**src/rtl/uart_arb_pkg.sv**
```systemverilog
// -----------------------------------------------------------------------------
// uart_arb_pkg
// Shared types and helpers for the UART transmit arbiter.
//   state_e  : arbiter FSM states (IDLE waits for a request, GRANT owns the UART)
//   CNT_W    : width of the requester-stall watchdog counter
//   wrap_inc : index + 1 modulo n, used to start the round-robin scan
// -----------------------------------------------------------------------------
package uart_arb_pkg;

    typedef enum logic [0:0] {
        IDLE  = 1'b0,
        GRANT = 1'b1
    } state_e;

    localparam int CNT_W = 16;

    // Next index after idx, wrapping back to 0 at n.
    function automatic int wrap_inc(input int idx, input int n);
        int nxt;
        nxt = (idx + 32'sd1 >= n) ? 32'sd0 : idx + 32'sd1;
        return nxt;
    endfunction

endpackage

```
**src/rtl/rr_pick.sv**
```systemverilog
// -----------------------------------------------------------------------------
// rr_pick
// Combinational round-robin selector: finds the first set bit of req, scanning
// upward from index start and wrapping modulo N_REQ.
// Ports:
//   req   in  N_REQ : candidate request bits
//   start in  ID_W  : first index to examine (must be < N_REQ)
//   found out 1     : at least one request bit is set
//   idx   out ID_W  : index of the chosen request (0 when none)
// -----------------------------------------------------------------------------
module rr_pick #(
    parameter int N_REQ = 3,
    parameter int ID_W  = $clog2(N_REQ)
) (
    input  logic [N_REQ-1:0] req,
    input  logic [ID_W-1:0]  start,
    output logic             found,
    output logic [ID_W-1:0]  idx
);

    // Scan N_REQ positions starting at start; the first hit wins.
    always_comb begin
        int          pos_int;
        logic [ID_W-1:0] pos;
        logic        take;
        found   = 1'b0;
        idx     = {ID_W{1'b0}};
        pos_int = 0;
        pos     = {ID_W{1'b0}};
        take    = 1'b0;
        for (int k = 0; k < N_REQ; k++) begin
            pos_int = int'(start) + k;
            pos_int = (pos_int >= N_REQ) ? pos_int - N_REQ : pos_int;
            pos     = ID_W'(pos_int);
            take    = !found && req[pos];
            idx     = take ? pos : idx;
            found   = found | take;
        end
    end

endmodule

```
**src/rtl/uart_tx_arbiter.sv**
```systemverilog
// -----------------------------------------------------------------------------
// uart_tx_arbiter
// Round-robin, packet-locked arbiter sharing one UART TX byte port among N_REQ
// requesters. A grant is held from the first byte until the owner's last byte
// is accepted; a stall watchdog releases an owner that stops sending bytes.
// Ports:
//   clk, reset            : clock, asynchronous active-high reset
//   req_valid/req_last    : per-requester byte valid / end-of-packet flag
//   req_data              : requester i at [i*DATA_W +: DATA_W]
//   req_ready             : per-requester accept (owner only, follows tx_ready)
//   tx_data/tx_valid      : byte stream to the UART TX core
//   tx_ready              : UART TX core can take a byte
//   grant                 : one-hot owner, zero when idle
//   busy                  : a requester owns the UART
//   timeout_err           : one-cycle pulse on a watchdog release
//   timeout_id            : owner index of the most recent watchdog release
// -----------------------------------------------------------------------------
module uart_tx_arbiter
    import uart_arb_pkg::*;
#(
    parameter  int N_REQ   = 3,
    parameter  int DATA_W  = 8,
    parameter  int TIMEOUT = 1023,
    localparam int ID_W    = $clog2(N_REQ)
) (
    input  logic                    clk,
    input  logic                    reset,
    input  logic [N_REQ-1:0]        req_valid,
    input  logic [N_REQ*DATA_W-1:0] req_data,
    input  logic [N_REQ-1:0]        req_last,
    output logic [N_REQ-1:0]        req_ready,
    output logic [DATA_W-1:0]       tx_data,
    output logic                    tx_valid,
    input  logic                    tx_ready,
    output logic [N_REQ-1:0]        grant,
    output logic                    busy,
    output logic                    timeout_err,
    output logic [ID_W-1:0]         timeout_id
);

    localparam logic [CNT_W-1:0] CNT_LIMIT = CNT_W'(TIMEOUT - 1);
    localparam logic [N_REQ-1:0] ONE_HOT0  = {{(N_REQ-1){1'b0}}, 1'b1};

    state_e             state_q, state_d;
    logic [N_REQ-1:0]   grant_q, grant_d;
    logic [ID_W-1:0]    last_id_q, last_id_d;
    logic [ID_W-1:0]    own_q, own_d;       // index form of grant_q
    logic [CNT_W-1:0]   cnt_q, cnt_d;
    logic               timeout_err_q, timeout_err_d;
    logic [ID_W-1:0]    timeout_id_q, timeout_id_d;

    logic [ID_W-1:0]    start_s;
    logic               found_s;
    logic [ID_W-1:0]    pick_s;
    logic               xfer_s;

    assign start_s = ID_W'(wrap_inc(int'(last_id_q), N_REQ));

    rr_pick #(
        .N_REQ (N_REQ),
        .ID_W  (ID_W)
    ) u_rr_pick (
        .req   (req_valid),
        .start (start_s),
        .found (found_s),
        .idx   (pick_s)
    );

    // Owner passthrough: byte path and ready only exist while granted;
    // tx_valid deliberately does not depend on tx_ready.
    always_comb begin
        tx_valid  = 1'b0;
        tx_data   = {DATA_W{1'b0}};
        req_ready = {N_REQ{1'b0}};
        if (state_q == GRANT) begin
            tx_valid         = req_valid[own_q];
            tx_data          = req_data[int'(own_q)*DATA_W +: DATA_W];
            req_ready[own_q] = tx_ready;
        end else begin
            tx_valid  = 1'b0;
            tx_data   = {DATA_W{1'b0}};
            req_ready = {N_REQ{1'b0}};
        end
    end

    assign xfer_s      = tx_valid && tx_ready;
    assign grant       = grant_q;
    assign busy        = (state_q == GRANT);
    assign timeout_err = timeout_err_q;
    assign timeout_id  = timeout_id_q;

    // Next-state logic: arbitration, packet lock and stall watchdog.
    always_comb begin
        state_d       = state_q;
        grant_d       = grant_q;
        last_id_d     = last_id_q;
        own_d         = own_q;
        cnt_d         = cnt_q;
        timeout_err_d = 1'b0;
        timeout_id_d  = timeout_id_q;
        case (state_q)
            IDLE: begin
                if (found_s) begin
                    state_d = GRANT;
                    grant_d = ONE_HOT0 << pick_s;
                    own_d   = pick_s;
                    cnt_d   = {CNT_W{1'b0}};
                end else begin
                    state_d = IDLE;
                end
            end
            GRANT: begin
                if (xfer_s) begin
                    // A transfer always beats an expiring watchdog.
                    if (req_last[own_q]) begin
                        state_d   = IDLE;
                        grant_d   = {N_REQ{1'b0}};
                        last_id_d = own_q;
                    end else begin
                        cnt_d = {CNT_W{1'b0}};
                    end
                end else if (!req_valid[own_q]) begin
                    // Requester stall; UART backpressure takes the hold path below.
                    if (cnt_q == CNT_LIMIT) begin
                        state_d       = IDLE;
                        grant_d       = {N_REQ{1'b0}};
                        last_id_d     = own_q;
                        timeout_err_d = 1'b1;
                        timeout_id_d  = own_q;
                    end else begin
                        cnt_d = cnt_q + 16'd1;
                    end
                end else begin
                    cnt_d = cnt_q;
                end
            end
            default: begin
                state_d = IDLE;
                grant_d = {N_REQ{1'b0}};
            end
        endcase
    end

    // State registers; last_id resets to N_REQ-1 so requester 0 wins first.
    always_ff @(posedge clk or posedge reset) begin
        if (reset) begin
            state_q       <= IDLE;
            grant_q       <= {N_REQ{1'b0}};
            last_id_q     <= ID_W'(N_REQ - 1);
            own_q         <= {ID_W{1'b0}};
            cnt_q         <= {CNT_W{1'b0}};
            timeout_err_q <= 1'b0;
            timeout_id_q  <= {ID_W{1'b0}};
        end else begin
            state_q       <= state_d;
            grant_q       <= grant_d;
            last_id_q     <= last_id_d;
            own_q         <= own_d;
            cnt_q         <= cnt_d;
            timeout_err_q <= timeout_err_d;
            timeout_id_q  <= timeout_id_d;
        end
    end

endmodule

```
**config.mk**
```make
export PLATFORM = ihp-sg13g2
export DESIGN_NAME = uart_tx_arbiter
export DESIGN_NICKNAME = d
export VERILOG_FILES = /design/src/rtl/uart_arb_pkg.sv /design/src/rtl/rr_pick.sv /design/src/rtl/uart_tx_arbiter.sv
export SDC_FILE = /design/constraint.sdc
export NUM_CORES = 1
export LEC_CHECK = 0
export BUFFER_PORTS_ARGS = -buffer_cell sg13g2_buf_4
export CELL_PAD_IN_SITES_DETAIL_PLACEMENT = 1
export CELL_PAD_IN_SITES_GLOBAL_PLACEMENT = 1
export CORE_AREA = 25 25 132 109
export DETAILED_ROUTE_END_ITERATION = 8
export DIE_AREA = 0 0 157 134
export PLACE_DENSITY = 0.88
export REMOVE_ABC_BUFFERS = 1
export SYNTH_ARGS = -nofsm -noshare
export SYNTH_HDL_FRONTEND = slang
export SYNTH_SLANG_ARGS = --single-unit
```
**constraint.sdc**
```tcl
create_clock -name clk -period 1.7 [get_ports clk]
set_clock_uncertainty 0.15 [all_clocks]
set_input_delay 0.085 -clock clk [delete_from_list [all_inputs] [get_ports clk]]
set_output_delay 0.085 -clock clk [all_outputs]
set_load 0.01 [all_outputs]
```
==> results of run 1 <==
worst max-delay path: stages, from the launching register on:
cell	delay, ns
sg13g2_dfrbpq_1	0.28
sg13g2_nor2b_1	0.27
sg13g2_a221oi_1	0.16
sg13g2_o21ai_1	0.12
sg13g2_buf_1	0.17
sg13g2_and3_2	0.19
sg13g2_a21o_1	0.12
layout make-up:
cell class / count / area share [%]
multi-input combinational: 173 / 43.70
timing repair buffer: 77 / 22.19
clock inverter: 1 / 0.1285
inverter: 8 / 1.028
sequential: 27 / 31.23
clock buffer: 5 / 1.714
metal layers:
metal	routed length (um)	part of all wire [%]	up-vias
Metal3	4073	44	41
Metal1	-	-	984
Metal2	4901	53	934
Metal4	226	2.5	0
Metal5	0	0	-
flip-flops by register name (all words and copies together) (netlist names):
signal	flops
grant	3
own_q	2
last_id_q	2
cnt_q	16
timeout_err	1
timeout_id	2
busy	1
stage by stage:
step / area (sq um) / hold slack, ns / setup WS (ns)
after floorplan: 3217 / 0.07534 / -0.1533
after global placement: 4157 / 0.1485 / 0.2307
after detailed placement: 4157 / 0.1660 / 0.1673
after CTS: 4235 / 0.001367 / 0.1345
after global routing: 4235 / 0.04587 / 0.01495
final: 4235 / 0.003173 / 0.1232
synth_stat cells (2+ instances only):
| cell type | instances | area (sq um) |
|---|---|---|
| sg13g2_dfrbpq_1 | 27 | 1323 |
| sg13g2_nand3_1 | 26 | 235.9 |
| sg13g2_nand4_1 | 19 | 206.8 |
| sg13g2_mux2_1 | 15 | 272.2 |
| sg13g2_o21ai_1 | 14 | 127.0 |
| sg13g2_a22oi_1 | 12 | 130.2 |
| sg13g2_nor2_1 | 12 | 87.09 |
| sg13g2_nand2_1 | 10 | 72.58 |
| sg13g2_buf_1 | 9 | 65.32 |
| sg13g2_nor2b_1 | 9 | 81.65 |
| sg13g2_inv_1 | 8 | 43.55 |
| sg13g2_a21o_1 | 7 | 88.91 |
| sg13g2_or3_1 | 7 | 88.91 |
| sg13g2_nor3_1 | 6 | 54.43 |
| sg13g2_a21oi_1 | 5 | 45.36 |
| sg13g2_and2_1 | 5 | 45.36 |
| sg13g2_buf_2 | 5 | 45.36 |
| sg13g2_or2_1 | 5 | 45.36 |
| sg13g2_and4_1 | 4 | 58.06 |
| sg13g2_nand2b_1 | 4 | 36.29 |
| sg13g2_nand3b_1 | 4 | 50.80 |
| sg13g2_a221oi_1 | 3 | 43.55 |
| sg13g2_and3_1 | 2 | 25.40 |
worst paths after layout:
| path | start | to | slack, ns |
|---|---|---|---|
| hold reg to reg | timeout_id[1] | timeout_id[1] | 0.18 |
| max in group asynchronous | reset | grant[2] | 1.05 |
| hold / removal | req_valid[1] | own_q[0] | 0.003 |
| min in group asynchronous | reset | cnt_q[4] | 0.11 |
| setup / recovery | own_q[1] | cnt_q[5] | 0.12 |
| setup reg to reg | own_q[1] | cnt_q[5] | 0.12 |
cell usage in the layout, fill, tap and decap left out, types with 5 or more instances in the layout:
master           instances
sg13g2_or3_1             7
sg13g2_nor3_1            6
sg13g2_a21o_1            7
sg13g2_o21ai_1          14
sg13g2_buf_1            23
sg13g2_nand3_1          26
sg13g2_a21oi_1           5
sg13g2_nor2b_1           9
sg13g2_inv_1             9
sg13g2_nand4_1          19
sg13g2_nor2_1           12
sg13g2_nand2_1          10
sg13g2_and2_1            5
sg13g2_a22oi_1          12
sg13g2_or2_1             5
sg13g2_mux2_1           15
sg13g2_dfrbpq_1         27
sg13g2_buf_4            57
kinds of logic after synthesis:
logic type,count (synthesis),synth area share (%)
compound gates,41,12.93
buf+inv,24,5.715
flops,27,39.30
mux,16,8.680
simple gates,116,33.37
power by group through the flow:
stage	clock network (mW)	logic, mW	registers [mW]
global placement	0	1.01	1.14
floorplan	0	0.516	1.15
finish	0.254	1.05	1.14
detailed placement	0	1.05	1.15
CTS	0.261	1.05	1.14
global route	0.281	1.15	1.15
==> results.md, run 1 <==
| Parameter | This run | Unit |
| --- | --- | --- |
| Starting density of the core | 39.79 | % |
| GPL Wtd Cong | 0.5059 | - |
| Fin. Hold Viols | 0 | - |
| Vertical die dimension | 134 | um |
| Clock transition at the registers of the reported paths | 0.05 | ns |
| Worst vdd rail ir drop | 6.608 | mV |
| Number of vias per cell | 6.732 | - |
| Endpoint arrival time on the critical path | 1.51 | ns |
| CTS max path bufs | 2 | - |
| MaxCap Viol Count | 0 | - |
| Initial antenna violation count | 0 | - |
| Number of max-fanout violations in the final report | 0 | - |
| Core outline area | 8459 | sq um |
| Ys flop type | sg13g2_dfrbpq_1 | - |
| Class of the worst hold path | in2reg | - |
| Ant diodes | 0 | - |
| RSZ-0062 raised after global routing | false | - |
| FMAX | 634.2 | MHz |
| Final core utilization | 50.06 | % |
| Via count of the first global-routing pass | 2093 | - |
| Hold Path Cell Cnt | 3 | - |
| Via count | 1959 | - |
| DRC violations left | 0 | - |
| CP Launch Type | register | - |
| Clock network latency to the later pin of the worst-skew pair | 0.20 | ns |
| Number of sinks on the clock net | 27 | - |
| Area occupied by multi-input gates | 1851 | sq um |
| Hpwl dp | 7533 | um |
| Layout filler cell count | 618 | - |
| Buffer cell driving the clock tree root | sg13g2_buf_4 | - |
| Post-synthesis sequential area ratio | 39.30 | % |
| Routed wire length per instance | 31.62 | um |
| Tightest Pin Transition | 0.3477 | ns |
| DIE AREA | 21040 | sq um |
| Metal3 global-route usage | 9.656 | % |
| Wire length of the first global-routing pass | 14260 | um |
| Headroom to the max-slew limit | 86.13 | % |
| Number of post-CTS setup repair buffers | 0 | - |
| FF+latch count, synth | 27 | - |
| Port bufs | 51 | - |
| Clock tree from TritonCTS | done | - |
| Power density of the placed cells | 575.5 | nW/um^2 |
| Detailed-routing iteration count for the pre-antenna-repair pass | 4 | - |
| Switching power share of the total | 32.68 | % |
| Post-layout total power | 2.437 | mW |
| Required time of the critical path | 1.63 | ns |
| Crit Path Max Fanout | 8 | - |
| Count of synthesis-stage warnings from yosys | 1 | - |
| Combined area of all synthesized cells | 3366 | sq um |
| Part of the cycle the worst path needs | 92.75 | % |
| Overflow left after global routing | 0 | - |
| Post-cts hold buffer count | 0 | - |
| Count of placed standard cells including taps | 285 | - |
| Total routing resource utilization after global routing | 6.064 | % |
| Count of routing violations after the opening detailed-route iteration | 100 | - |
| Post-route minimum period | 1.577 | ns |
| Sequential Area | 1323 | sq um |
| Total CTS buffers | 5 | - |
| Number of non-filler instances in the completed layout | 291 | - |
| Number of core rows | 21 | - |
| Worst Setup End Kind | register | - |
| Distinct cell type count of the synthesized netlist | 29 | - |
| Count of pins on the block boundary | 52 | - |
| Type of the worst setup path | reg2reg | - |
| Outcome | complete, no violations | - |
| Mean area per synthesized cell | 15.03 | sq um |
| Leakage power | 256.5 | nW |
| Fraction of final layout cells with drive strength greater than 1 | 21.31 | % |
| Number of setup violations in the final report | 0 | - |
| Metal4 GRT Util | 0 | % |
| Overall routed net length | 9201 | um |
| Global-route Metal2 utilization | 15.19 | % |
| Post-DRT Antenna Nets | 0 | - |
| Pin count of the biggest net entering global routing | 9 | - |
| Switching power total | 0.7964 | mW |
| Portion of total power attributed to sequential cells | 46.6 | % |
| Final slew viol count | 0 | - |
| Post-CTS resize count | 0 | - |
| Sum Neg Setup Slack | 0 | ns |
| Clock network power share | 10.4 | % |
| Final layout net count | 325 | - |
| Path depth of the worst reg2reg path | 6 | - |
| Layout overhead on the synthesized area | 25.82 | % |
| Maximum level of the CTS H-tree | 2 | - |
| Busiest grt layer | Metal2 | - |
| Tap cell count | 0 | - |
| Mapped Cells | 224 | - |
| Internal cell power | 1.641 | mW |
| Proportion of power drawn by combinational gates | 42.9 | % |
| X dimension of the die | 157 | um |
(Power assumes the default switching activity.)
==> inputs of run 2 (changes only) <==
--- a/config.mk
+++ b/config.mk
@@ -8,9 +8,9 @@
 export BUFFER_PORTS_ARGS = -buffer_cell sg13g2_buf_4
 export CELL_PAD_IN_SITES_DETAIL_PLACEMENT = 1
 export CELL_PAD_IN_SITES_GLOBAL_PLACEMENT = 1
-export CORE_AREA = 25 25 132 109
+export CORE_AREA = 35 35 142 119
 export DETAILED_ROUTE_END_ITERATION = 8
-export DIE_AREA = 0 0 157 134
+export DIE_AREA = 0 0 177 154
 export PLACE_DENSITY = 0.88
 export REMOVE_ABC_BUFFERS = 1
 export SYNTH_ARGS = -nofsm -noshare
==> run 2 against run 1 <==
Against the previous run: routed wire length is 7.9% higher; clock power down 2%; sequential cell count stayed put; total power up 0.73%; critical path type unchanged; combinational power hardly changed; via count down 1.2%; register-to-register slack about the same.
==> results.md, run 2 (synthesized netlist as in run 1, its figures left out) <==
| Parameter | This run | Unit |
| --- | --- | --- |
| Number of max-fanout violations in the final report | 0 | - |
| Total buffers and inverters traversed by the critical path | 1 | - |
| Ant diodes | 0 | - |
| CTS max path bufs | 2 | - |
| Clock transition at the registers of the reported paths | 0.05 | ns |
| Overflow left after global routing | 0 | - |
| Sum Neg Setup Slack | 0 | ns |
| Number of flip-flops in the largest register | 16 | - |
| Class of the worst hold path | in2async | - |
| DRC violations left | 0 | - |
| GPL Wtd Cong | 0.4985 | - |
| Final slew viol count | 0 | - |
| Starting density of the core | 39.79 | % |
| Fin. Hold Viols | 0 | - |
| Post-DRT Antenna Nets | 0 | - |
| Fraction of final layout cells with drive strength greater than 1 | 20.96 | % |
| Post-CTS resize count | 0 | - |
| Type of the worst setup path | reg2reg | - |
| Endpoint arrival time on the critical path | 1.52 | ns |
| Most used cells in the layout excluding fill and tap cells | sg13g2_buf_4, sg13g2_dfrbpq_1, sg13g2_nand3_1 | - |
| Final layout net count | 325 | - |
| Vertical die dimension | 154 | um |
| Pin count of the biggest net entering global routing | 9 | - |
| Path depth of the worst reg2reg path | 6 | - |
| Crit Path Max Fanout | 8 | - |
| Worst path setup slack after routing | 0.1112 | ns |
| Detailed-routing iteration count for the pre-antenna-repair pass | 4 | - |
| Headroom to the max-slew limit | 83.35 | % |
| CP Launch Type | register | - |
| Port bufs | 51 | - |
| Count of pins on the block boundary | 52 | - |
| Core outline area | 8459 | sq um |
| Worst path top cell family by delay | compound AO/OA/AOI/OAI gates | - |
| Via count of the first global-routing pass | 2076 | - |
| Slowest-stage cell, CP | sg13g2_dfrbpq_1 | - |
| MaxCap Viol Count | 0 | - |
| Clock network latency to the later pin of the worst-skew pair | 0.20 | ns |
| Register with the highest flop count | cnt_q | - |
| Hpwl dp | 8276 | um |
| Part of the cycle the worst path needs | 93.46 | % |
| Buffer cell driving the clock tree root | sg13g2_buf_4 | - |
| DIE AREA | 27260 | sq um |
| RSZ-0062 raised after global routing | false | - |
| Leading cell type in the layout, fill and taps excluded | sg13g2_buf_4 | - |
| Series of cell instances along the critical path | mux2_2 > a221oi_1 > o21ai_1 > buf_1 > or3_1 > nand3_1 | - |
| Tightest Pin Transition | 0.4174 | ns |
| Power density of the placed cells | 578.7 | nW/um^2 |
| Count of routing violations after the opening detailed-route iteration | 94 | - |
| Tap cell count | 0 | - |
| Layout overhead on the synthesized area | 26.04 | % |
| Wire length of the first global-routing pass | 14910 | um |
| Number of vias per cell | 6.649 | - |
| Required time of the critical path | 1.63 | ns |
| Worst setup slack after placement | 0.1147 | ns |
| Initial antenna violation count | 0 | - |
| Number of setup violations in the final report | 0 | - |
| Maximum level of the CTS H-tree | 2 | - |
| Total routing resource utilization after global routing | 4.825 | % |
| Routed wire length per instance | 34.12 | um |
| Total CTS buffers | 5 | - |
| X dimension of the die | 177 | um |
| Crit path largest cell delay | 0.28 | ns |
| Worst Setup End Kind | register | - |
| Post-route minimum period | 1.589 | ns |
| Outcome | complete, no violations | - |
| FMAX | 629.4 | MHz |
| Layout filler cell count | 604 | - |
| Number of sinks on the clock net | 27 | - |
| Number of core rows | 21 | - |
| Instance count on the critical path | 6 | - |
| Worst vdd rail ir drop | 4.790 | mV |
| Overall routed net length | 9930 | um |
| Via count | 1935 | - |
| Final core utilization | 50.15 | % |
| Clock tree from TritonCTS | done | - |
| Leakage power | 257.9 | nW |
==> run 2: changes by cell type in the layout (fill, tap and decap cells not counted) <==
cell / previous run / this run
sg13g2_dlygate4sd3_1: 0 / 1
sg13g2_buf_2: 2 / 1
==> run 2: repair_timing <==
| action | 4_1_cts | 5_1_grt |
|---|---|---|
| setup endpoints to repair | 0 | 9 |
| endpoints found under the hold margin | 1 | 0 |
| hold buffers | 1 | 0 |
| setup buffers | 0 | 1 |
==> run 2: cell type report <==
type / count / area [sq um] / area share (%)
clock buffer: 5 / 72.58 / 1.711
clock inverter: 1 / 5.443 / 0.1283
inverter: 8 / 43.55 / 1.027
multi-input combinational: 173 / 1851 / 43.63
sequential: 27 / 1323 / 31.18
timing repair buffer: 77 / 947.1 / 22.33
==> run 2: power breakdown <==
part	internal [mW]	switching, mW	total [mW]
combinational	0.486	0.575	1.06
clock	0.111	0.137	0.248
sequential	1.03	0.113	1.15
==> run 2: worst register-to-register path, stage delays in order, from the launching register on <==
cell and delay (ns):
sg13g2_dfrbpq_1 0.28, sg13g2_mux2_2 0.26, sg13g2_a221oi_1 0.21, sg13g2_o21ai_1 0.17, sg13g2_buf_1 0.18, sg13g2_or3_1 0.18, sg13g2_nand3_1 0.05
==> run 2: per-stage QoR <==
step / instances / power (mW) / cell area [sq um] / hold slack [ns]
after floorplan: 208 / 1.662 / 3217 / 0.07534
final: 291 / 2.455 / 4242 / 0.02440
after global routing: 291 / 2.578 / 4242 / 0.02278
after CTS: 290 / 2.452 / 4228 / 0.02150
after detailed placement: 283 / 2.204 / 4133 / 0.1609
after global placement: 283 / 2.146 / 4133 / 0.1466
==> run 2: final timing paths <==
path	startpoint	endpoint	slack [ns]
min in group clk	tx_ready	cnt_q[3]	0.03
max	own_q[0]	cnt_q[11]	0.11
min reg2reg	grant[0]	grant[0]	0.17
min	reset	cnt_q[0]	0.02
max reg2reg	own_q[0]	cnt_q[11]	0.11
max in group asynchronous	reset	cnt_q[3]	0.94
==> run 2: layer usage <==
layer	GRT usage, %	wire length, um	up-vias	part of all wire (%)
Metal1	-	-	980	-
Metal2	12.27	5478	917	55
Metal3	7.505	4223	38	43
Metal4	0	229	0	2.3
Metal5	0	0	-	0
==> inputs of run 3 (changes only) <==
--- a/config.mk
+++ b/config.mk
@@ -11,8 +11,9 @@
 export CORE_AREA = 35 35 142 119
 export DETAILED_ROUTE_END_ITERATION = 8
 export DIE_AREA = 0 0 177 154
-export PLACE_DENSITY = 0.88
+export PLACE_DENSITY_LB_ADDON = 0.1
 export REMOVE_ABC_BUFFERS = 1
+export SLEW_MARGIN = 15
 export SYNTH_ARGS = -nofsm -noshare
 export SYNTH_HDL_FRONTEND = slang
 export SYNTH_SLANG_ARGS = --single-unit
==> run 3 against run 2 <==
Against the previous run: clock power increased by 4%; fmax decreased by 1.8%; via count increased by 0.10%; die area unchanged; final cell count increased by 2.4%; total power increased by 0.58%; sequential cell count unchanged; routed wire length decreased by 6.5%; worst setup slack got worse by 0.029 ns; final area increased by 1.7%; largest power group unchanged.
==> results.md, run 3 (synthesized netlist as in run 1, its figures left out) <==
| Parameter | This run | Unit |
| --- | --- | --- |
| Number of sinks on the clock net | 27 | - |
| Total CTS buffers | 5 | - |
| Final core utilization | 51.01 | % |
| Worst Setup End Kind | register | - |
| Via count | 1937 | - |
| Post-layout total power | 2.469 | mW |
| DRC violations left | 0 | - |
| Outcome | complete, no violations | - |
| Pin count of the biggest net entering global routing | 9 | - |
| Design area | 4315 | sq um |
| Routed wire length per instance | 31.16 | um |
| DIE AREA | 27260 | sq um |
| Core outline area | 8459 | sq um |
| Tap cell count | 0 | - |
| CP Launch Type | register | - |
| Number of setup violations in the final report | 0 | - |
| Starting density of the core | 39.79 | % |
| Register with the highest flop count | cnt_q | - |
| RSZ-0062 raised after global routing | false | - |
| Count of routing violations after the opening detailed-route iteration | 95 | - |
| CTS max path bufs | 2 | - |
| Ant diodes | 0 | - |
| Overflow left after global routing | 0 | - |
| Vertical die dimension | 154 | um |
| Hpwl dp | 7375 | um |
| Number of flip-flops in the largest register | 16 | - |
| Number of max-fanout violations in the final report | 0 | - |
| Total buffers and inverters traversed by the critical path | 2 | - |
| Headroom to the max-slew limit | 85.05 | % |
| Final layout net count | 332 | - |
| Part of the cycle the worst path needs | 95.18 | % |
| Worst path top cell family by delay | compound AO/OA/AOI/OAI gates | - |
| Initial antenna violation count | 0 | - |
| Crit path largest cell delay | 0.28 | ns |
| Number of core rows | 21 | - |
| Most used cells in the layout excluding fill and tap cells | sg13g2_buf_4, sg13g2_dfrbpq_1, sg13g2_nand3_1 | - |
| Count of placed standard cells including taps | 285 | - |
| Sequential Area | 1323 | sq um |
| Slowest-stage cell, CP | sg13g2_dfrbpq_1 | - |
| Total routing resource utilization after global routing | 4.441 | % |
| Clock tree from TritonCTS | done | - |
| Post-DRT Antenna Nets | 0 | - |
| Clock network latency to the later pin of the worst-skew pair | 0.20 | ns |
| Worst vdd rail ir drop | 4.035 | mV |
| Number of non-filler instances in the completed layout | 298 | - |
| Fin. Hold Viols | 0 | - |
| Maximum level of the CTS H-tree | 2 | - |
| GPL Wtd Cong | 0.5476 | - |
| Tightest Pin Transition | 0.3748 | ns |
| Count of pins on the block boundary | 52 | - |
| Wire length of the first global-routing pass | 13970 | um |
| Crit Path Max Fanout | 8 | - |
| Class of the worst hold path | in2reg | - |
| Via count of the first global-routing pass | 2001 | - |
| Clock transition at the registers of the reported paths | 0.05 | ns |
| Leading cell type in the layout, fill and taps excluded | sg13g2_buf_4 | - |
| Required time of the critical path | 1.63 | ns |
| Overall routed net length | 9285 | um |
| MaxCap Viol Count | 0 | - |
| Series of cell instances along the critical path | mux2_2 > a221oi_1 > o21ai_1 > buf_4 > buf_2 > or3_1 > nand3_1 | - |
| X dimension of the die | 177 | um |
| Type of the worst setup path | reg2reg | - |
| Reg-to-reg slack, setup | 0.08 | ns |
| Detailed-routing iteration count for the pre-antenna-repair pass | 4 | - |
| FMAX | 618.0 | MHz |
| Final slew viol count | 0 | - |
| Layout overhead on the synthesized area | 28.19 | % |
| Layout filler cell count | 598 | - |
| Leakage power | 254.2 | nW |
| Buffer cell driving the clock tree root | sg13g2_buf_4 | - |
| Fraction of final layout cells with drive strength greater than 1 | 21.81 | % |
| Endpoint arrival time on the critical path | 1.55 | ns |
| Power density of the placed cells | 572.3 | nW/um^2 |
| Number of vias per cell | 6.500 | - |
| Post-route minimum period | 1.618 | ns |
| Cell area after placement | 4153 | sq um |
| Area occupied by multi-input gates | 1851 | sq um |
| Port bufs | 51 | - |
run 3: changes by cell type in the layout (fill, tap and decap cells not counted):
cell                  change
sg13g2_buf_1              +2
sg13g2_buf_2              +3
sg13g2_buf_4              +1
sg13g2_dlygate4sd3_1      +1
run 3: final cells by class:
type	count	area share, %
multi-input combinational	173	42.89
sequential	27	30.66
clock buffer	5	1.682
timing repair buffer	84	23.63
inverter	8	1.009
clock inverter	1	0.1262
run 3: through the flow:
step                hold slack, ns  TNS, ns  worst slack, ns
floorplan                  0.07534   -1.006          -0.1533
global placement            0.1514        0           0.1231
detailed placement          0.1552        0          0.08202
CTS                        0.01824        0          0.04349
global route               0.04413        0          0.03399
finish                     0.02575        0          0.08187
run 3: path summary, 6_finish.rpt:
kind | from | end | cells past startpoint
max in group asynchronous | reset | last_id_q[1] | 5
min reg2reg | grant[0] | grant[0] | 2
min in group asynchronous | reset | cnt_q[2] | 3
max | own_q[0] | cnt_q[2] | 7
max reg2reg | own_q[0] | cnt_q[2] | 7
min | req_valid[0] | grant[2] | 4
run 3: layer usage:
| layer | track usage [%] | routed length (um) | up-vias | share of wire, % |
|---|---|---|---|---|
| Metal1 | - | - | 997 | - |
| Metal5 | 0 | 0 | - | 0 |
| Metal4 | 0 | 86 | 0 | 0.93 |
| Metal3 | 7.709 | 4421 | 28 | 48 |
| Metal2 | 10.29 | 4777 | 912 | 51 |
run 3: timing repair:
| item | in CTS | in global routing |
|---|---|---|
| setup buffers | 0 | 5 |
| hold endpoints to repair | 2 | 0 |
| hold buffers | 2 | 0 |
| endpoints found under the setup margin | 0 | 12 |
| gates resized for setup | 0 | 0 |
run 3: worst min-delay path, cell delays in order:
cell,delay [ns]
sg13g2_buf_4,0.08
sg13g2_nor2_1,0.05
sg13g2_a21oi_1,0.07
sg13g2_o21ai_1,0.05
run 3: power breakdown:
part | switching, mW | internal (mW) | total [mW]
clock | 0.148 | 0.111 | 0.259
combinational | 0.558 | 0.521 | 1.08
sequential | 0.0987 | 1.03 | 1.13
total | 0.805 | 1.66 | 2.47
